--- src/rtl/imem_loader_ctrl.sv ---
// Instruction-memory loader controller.
// In RUN the CPU fetches straight through to the instruction memory.
// When a load starts, the CPU is stalled. The block then assembles
// big-endian 16-bit words from the incoming byte stream and writes each
// word to consecutive memory addresses, starting at address 0.
module imem_loader_ctrl (
    input  logic        clk,
    input  logic        rst,
    input  logic        ld_start,
    input  logic [8:0]  ld_len,
    input  logic        ld_valid,
    input  logic [7:0]  ld_data,
    output logic        ld_ready,
    input  logic [7:0]  cpu_addr,
    output logic [15:0] cpu_instr,
    output logic        cpu_stall,
    output logic [7:0]  mem_addr,
    output logic [15:0] mem_wdata,
    output logic        mem_we,
    input  logic [15:0] mem_rdata,
    output logic        busy,
    output logic        ld_done,
    output logic [8:0]  wr_count
);

    localparam logic [2:0] ST_RUN     = 3'd0;
    localparam logic [2:0] ST_LOAD_HI = 3'd1;
    localparam logic [2:0] ST_LOAD_LO = 3'd2;
    localparam logic [2:0] ST_WRITE   = 3'd3;
    localparam logic [2:0] ST_DONE    = 3'd4;

    // A word count can never exceed the 256-entry memory.
    localparam logic [8:0] MAX_LEN = 9'd256;

    logic [2:0] state_q, state_d;
    logic [7:0] ptr_q, ptr_d;
    logic [8:0] wr_count_q, wr_count_d;
    logic [8:0] len_q, len_d;
    logic [7:0] hi_q, hi_d;
    logic [7:0] lo_q, lo_d;
    logic [8:0] wr_count_inc;

    assign wr_count_inc = wr_count_q + 9'd1;

    // Next-state logic: FSM sequencing, byte capture and write bookkeeping.
    always_comb begin
        state_d    = state_q;
        ptr_d      = ptr_q;
        wr_count_d = wr_count_q;
        len_d      = len_q;
        hi_d       = hi_q;
        lo_d       = lo_q;
        case (state_q)
            ST_RUN: begin
                if (ld_start) begin
                    len_d      = (ld_len > MAX_LEN) ? MAX_LEN : ld_len;
                    ptr_d      = 8'd0;
                    wr_count_d = 9'd0;
                    state_d    = (ld_len == 9'd0) ? ST_DONE : ST_LOAD_HI;
                end
            end
            ST_LOAD_HI: begin
                if (ld_valid) begin
                    hi_d    = ld_data;
                    state_d = ST_LOAD_LO;
                end
            end
            ST_LOAD_LO: begin
                if (ld_valid) begin
                    lo_d    = ld_data;
                    state_d = ST_WRITE;
                end
            end
            ST_WRITE: begin
                // The pointer wraps naturally at 8 bits. The count is
                // 9 bits wide so that it can reach 256.
                ptr_d      = ptr_q + 8'd1;
                wr_count_d = wr_count_inc;
                state_d    = (wr_count_inc == len_q) ? ST_DONE : ST_LOAD_HI;
            end
            ST_DONE: begin
                state_d = ST_RUN;
            end
            default: begin
                state_d = ST_RUN;
            end
        endcase
    end

    // State registers; reset aborts any load in progress.
    always_ff @(posedge clk) begin
        if (rst) begin
            state_q    <= ST_RUN;
            ptr_q      <= 8'd0;
            wr_count_q <= 9'd0;
            len_q      <= 9'd0;
            hi_q       <= 8'd0;
            lo_q       <= 8'd0;
        end else begin
            state_q    <= state_d;
            ptr_q      <= ptr_d;
            wr_count_q <= wr_count_d;
            len_q      <= len_d;
            hi_q       <= hi_d;
            lo_q       <= lo_d;
        end
    end

    // Output decode. In RUN the memory is passed through; otherwise the
    // CPU is stalled, sees a NOP, and the memory address follows ptr.
    always_comb begin
        ld_ready  = 1'b0;
        mem_we    = 1'b0;
        cpu_stall = 1'b1;
        busy      = 1'b1;
        ld_done   = 1'b0;
        cpu_instr = 16'h0000;
        mem_addr  = ptr_q;
        mem_wdata = {hi_q, lo_q};
        case (state_q)
            ST_RUN: begin
                cpu_stall = 1'b0;
                busy      = 1'b0;
                cpu_instr = mem_rdata;
                mem_addr  = cpu_addr;
            end
            ST_LOAD_HI, ST_LOAD_LO: begin
                ld_ready = 1'b1;
            end
            ST_WRITE: begin
                mem_we = 1'b1;
            end
            ST_DONE: begin
                ld_done = 1'b1;
            end
            default: begin
                ld_ready = 1'b0;
            end
        endcase
    end

    assign wr_count = wr_count_q;

endmodule
--- config.mk ---
export PLATFORM = asap7
export DESIGN_NAME = imem_loader_ctrl
export DESIGN_NICKNAME = d
export VERILOG_FILES = /design/src/rtl/imem_loader_ctrl.sv
export SDC_FILE = /design/constraint.sdc
export NUM_CORES = 1
export LEC_CHECK = 0
export BUFFER_PORTS_ARGS = -buffer_cell BUFx4_ASAP7_75t_R
export CAP_MARGIN = 20
export CORE_ASPECT_RATIO = 1.2
export CORE_MARGIN = 1
export CORE_UTILIZATION = 57
export CORNER = BC
export DETAILED_ROUTE_END_ITERATION = 12
export HOLD_SLACK_MARGIN = 2.0
export PLACE_DENSITY = 0.94
export SETUP_SLACK_MARGIN = 5.0
export SYNTH_ARGS = -nofsm -noshare
export SYNTH_HDL_FRONTEND = slang
export SYNTH_SLANG_ARGS = --single-unit
--- constraint.sdc ---
# times in ps, capacitances in fF
create_clock -name clk -period 340 [get_ports clk]
set_clock_uncertainty 10 [all_clocks]
set_input_delay 17 -clock clk [delete_from_list [all_inputs] [get_ports clk]]
set_output_delay 17 -clock clk [all_outputs]
set_load 1 [all_outputs]
Word level (Yosys, flattened, before mapping) --
Index checks and enable logic that the tools add are counted.
Cells by class: add/subtract/negate cells 2, reductions and logical operators 9, magnitude comparators 1, eq/ne operators 8, muxes and demuxes 17
Operators with widths (count):
- two-way mux 9 bit | 2
- case mux 9 bit (2 select lines) | 1
- two-way mux 16 bit | 1
- two-way mux 8 bit | 2
- case mux 8 bit (2 select lines) | 1
- two-way mux 3 bit | 5
- case mux 3 bit (4 select lines) | 1
- adder 9 x 1 -> 9 bit (second input constant) | 1
- equality test 9 bit | 1
- greater-than comparator 9 bit (second input constant) | 1
- logical NOT 9 bit | 1
- adder 8 x 1 -> 8 bit (second input constant) | 1
- AND reduction 2 bit | 4
- equality test 3 x 2 -> 1 bit (second input constant) | 2
- inequality test 2 bit (second input constant) | 3
- two-way mux 1 bit | 4
- equality test 3 x 1 -> 1 bit (second input constant) | 1
- equality test 3 bit (second input constant) | 1
- logical NOT 3 bit | 1
- AND reduction 3 bit | 1
- nonzero test 2 bit | 1
- OR reduction 2 bit | 1
Storage, ports and cells: output and inout port bits 54, bits of input ports 45, register bits after elaboration 45, logic and storage cells 43

Longest topological paths before layout --
depth in word-level cells 4, gate-level depth with buffers 8, gate-level depth less buffers 6

Worst setup path after synthesis --
No wires, ideal clock.
kind register -> register, from reg wr_count_q[4], in the netlist wr_count[4], to reg state_q[0], data required time 319.9 ps, stages on the path, launching flop included 8, setup time 10.1 ps, setup slack 112.2 ps, arrival time 207.7 ps, path buffers 1, clock period less this slack 227.8 ps, cells stage by stage DFFHQNx1 > OR5x1 > BUFx4f > OAI21x1 > OA211x2 > OR5x1 > OR5x1 > OA211x2
On the way: longest elaborated chain between the ends 4
RTL lines:
- start: declaration | RTL line 37 | logic [8:0] wr_count_q, wr_count_d;
- start signal: assignment | RTL line 102 | wr_count_q <= wr_count_d;
- adder 9 x 1 -> 9 bit | RTL line 43 | assign wr_count_inc = wr_count_q + 9'd1;
- equality test 9 bit | RTL line 79 | state_d = (wr_count_inc == len_q) ? ST_DONE : ST_LOAD_HI;
- two-way mux 3 bit | RTL line 79
- case mux 3 bit (4 select lines) | RTL line 53 | case (state_q)
- end signal: assignment | RTL line 100 | state_q <= state_d;
- end: declaration | RTL line 35 | logic [2:0] state_q, state_d;
No other way between the ends. A chain may end at the register's enable or synchronous reset.

Worst setup path in the final report --
from reg state_q[2], to out mem_we
On the way: longest elaborated chain between the ends 2
RTL lines:
- equality test 3 x 2 -> 1 bit | RTL line 120 | case (state_q)
- two-way mux 1 bit | RTL line 120
- end: declaration | RTL line 19 | output logic mem_we,
No other way between the ends.

==> metrics.md <==
| Metric | Value |
|---|---|
| Vias in the first global route | 3320 |
| Clk slew on worst S/H paths | 34 ps |
| Die H | ~11 um |
| Remaining global-route overflow | 0 |
| Largest net degree at the start of global routing | 31 |
| Worst path max stage delay | roughly 74 ps |
| Syn nets | 384 |
| # rows | 33 |
| Sequential fraction of the synthesis area | 0.329 |
| Clk Latency, worst-skew pair | between 40 and 50 ps |
| Die Width | between 9 and 10 um |
| Hold Violations, Final | 0 |
| Crit path max fanout | 15 |
| Most used cell, CP | INVx1 |
| RSZ-0062 raised after global routing | no |
| Fin crit share | 0.875 |
| Post_cts resized | 0 |
| Starting Density | 0.592 |
| Synth Register Bits | between 40 and 50 |
| Crit end category | output port |
| Slowest CP cell | DFFHQNx1 |
| Leak pwr | 35.2 nW |
| Post-detail-place hpwl | just under 700 um |
| Hold WC Path Type | primary input to flop |
| CTS max path bufs | 2 |
| Cells after synthesis | 339 |
| Via count | around 3400 |
| First-pass GRT wire length | between 1000 and 1500 um |
| Final worst path period need | 297 ps |
| Final wirelength | between 900 and 1000 um |
| CTS root buf | BUFx2 |
| Final antenna-violating net count | 0 |
| Post-CTS Setup Inserts | 0 |
| CTS H-tree lvls | 2 |
| Crit path cell chain | INVx1, OR3x1, INVx1, BUFx4 |
| CTS tree | done |
| Slew Limit Fails | 0 |
| Most frequent cells in the layout | 98 x BUFx4, 45 x DFFHQNx1, 43 x INVx1, 34 x BUFx2, 31 x AO21x1 |
| CORE AREA | about 67 sq um |
| Cell Pwr Density | approximately 11000 nW/um^2 |
| Final GP Congestion | roughly 0.54 |
| Setup CP Type | flop to output port |
| Fmax | roughly 3400 MHz |
| Diode count | 0 |
| MaxCap Viol Count | 0 |
| Final #Nets | ~490 |
| Netlist cell types | 28 |
| Worst EP arrival | about 270 ps |
| Port-buffer cells | 98 |
| Worst setup SP type | flop |
| Worst slew pin tran | ~140 ps |
| Filler cell count in the final layout | ~350 |
| Total negative setup slack | 0 ps |
| Status | completed |
| Critical Path RT | 313 ps |
| Final setup violation count | 0 |
| Tot Pwr | between 500 and 600 uW |
| Post-Syn Area | between 30 and 40 sq um |
| Hold buffer count at cts | 28 |
| Drc violations | 0 |
| WL per Instance | between 1.5 and 2 um |
| Num CTS Buffers | 5 |
| Relative slew slack | 0.558 |
| Peak VDD IR | 3.20 mV |
| Via density | approximately 6.6 |
| IO Count | around 100 |
| Main synth FF type | DFFHQNx1 |
| Synth warn | 1 |
| Clock sinks | 45 |
| Layout cell share with drive strength beyond 1 | 0.490 |
| Most common cell after layout, fill and taps aside | BUFx4 |
| Async SR Flop Fraction | 0 |
| Layout area overhead | 33.1% |
| GRT Util Overall | 0.107 |
| 1st-iter DRT viols | 60 |
| Final Util | 0.788 |
| Syn_area_per_cell | ~0.12 sq um |
| 1st-pass router iterations | 3 |
| Die Area | ~110 sq um |
-- Yosys cell counts (10+ instances only) --
| cell | n | area, sq um |
|---|---|---|
| NAND2x1 | 20 | 1.75 |
| OR3x1 | 17 | 1.49 |
| AOI21x1 | 13 | 1.52 |
| AND3x1 | 18 | 1.57 |
| OA211x2 | 21 | 2.45 |
| OA21x2 | 19 | 1.94 |
| AND2x2 | 29 | 2.54 |
| NOR2x1 | 12 | 1.05 |
| AO21x1 | 31 | 2.71 |
| OR4x1 | 10 | 1.02 |
| INVx1 | 43 | 1.88 |
| DFFHQNx1 | 45 | 13.1 |
| BUFx2 | 22 | 1.60 |
-- logic make-up after synthesis --
group                     synth area share
buffers and inverters                0.103
DFF                                  0.329
xor gates and xnor gates            0.0409
and+or+nand+nor                      0.276
AOI/OAI and AO/OA                    0.251
-- routing by layer --
layer	GRT usage	wire (um)
M2	0.206	286
M3	0.238	482
M4	0.0274	97
M5	0.0466	60
M6	0	0
M7	0	0
-- path summary, 6_finish.rpt --
kind         cells past startpoint  slack [ps]  startpoint     endpoint
min                              4           4   ld_len[0]     len_q[0]
min reg2reg                      1          33    ptr_q[6]     ptr_q[6]
max reg2reg                      6          79  state_q[2]  wr_count[1]
max                              4          43  state_q[2]       mem_we
-- cell type report --
class,count,area (sq um),area share
inverters,43,1.88,0.0354
repair buffers,129,12.3,0.231
well taps,66,1.92,0.0362
clock inverters,1,0.321,0.00604
flip-flops and latches,45,13.1,0.247
multi-input cells,224,22.6,0.426
clock buffers,7,0.919,0.0173
-- metrics by stage --
| step | cell area, sq um | setup WS, ps | instances | hold WS [ps] |
|---|---|---|---|---|
| detailed placement | 49.7 | 88.1 | 478 | 30.9 |
| CTS | 53.0 | 44.5 | 514 | 3.30 |
| finish | 53.1 | 42.6 | 515 | 4.10 |
| floorplan | 39.9 | 112 | 339 | 18.1 |
| global route | 53.1 | 31.0 | 515 | 2.28 |
| global placement | 49.7 | 91.0 | 478 | 30.1 |
-- where the power goes --
part           switching, mW  leakage [nW]  internal (mW)
logic                 0.0861          27.0          0.130
clock network         0.0729         0.855         0.0695
registers             0.0117          7.39          0.219
-- sequential cells by signal (all words and copies together), names as in the netlist --
signal,flops
hi_q,8
len_q,9
lo_q,8
ptr_q,8
state_q,3
wr_count,9
-- critical path: cells and delay by family (launching register included) --
kind	cells	cell delay [ps]
buffers and inverters	3	111
and+or+nand+nor	1	39
DFF	1	73
(Power assumes the default switching activity.)
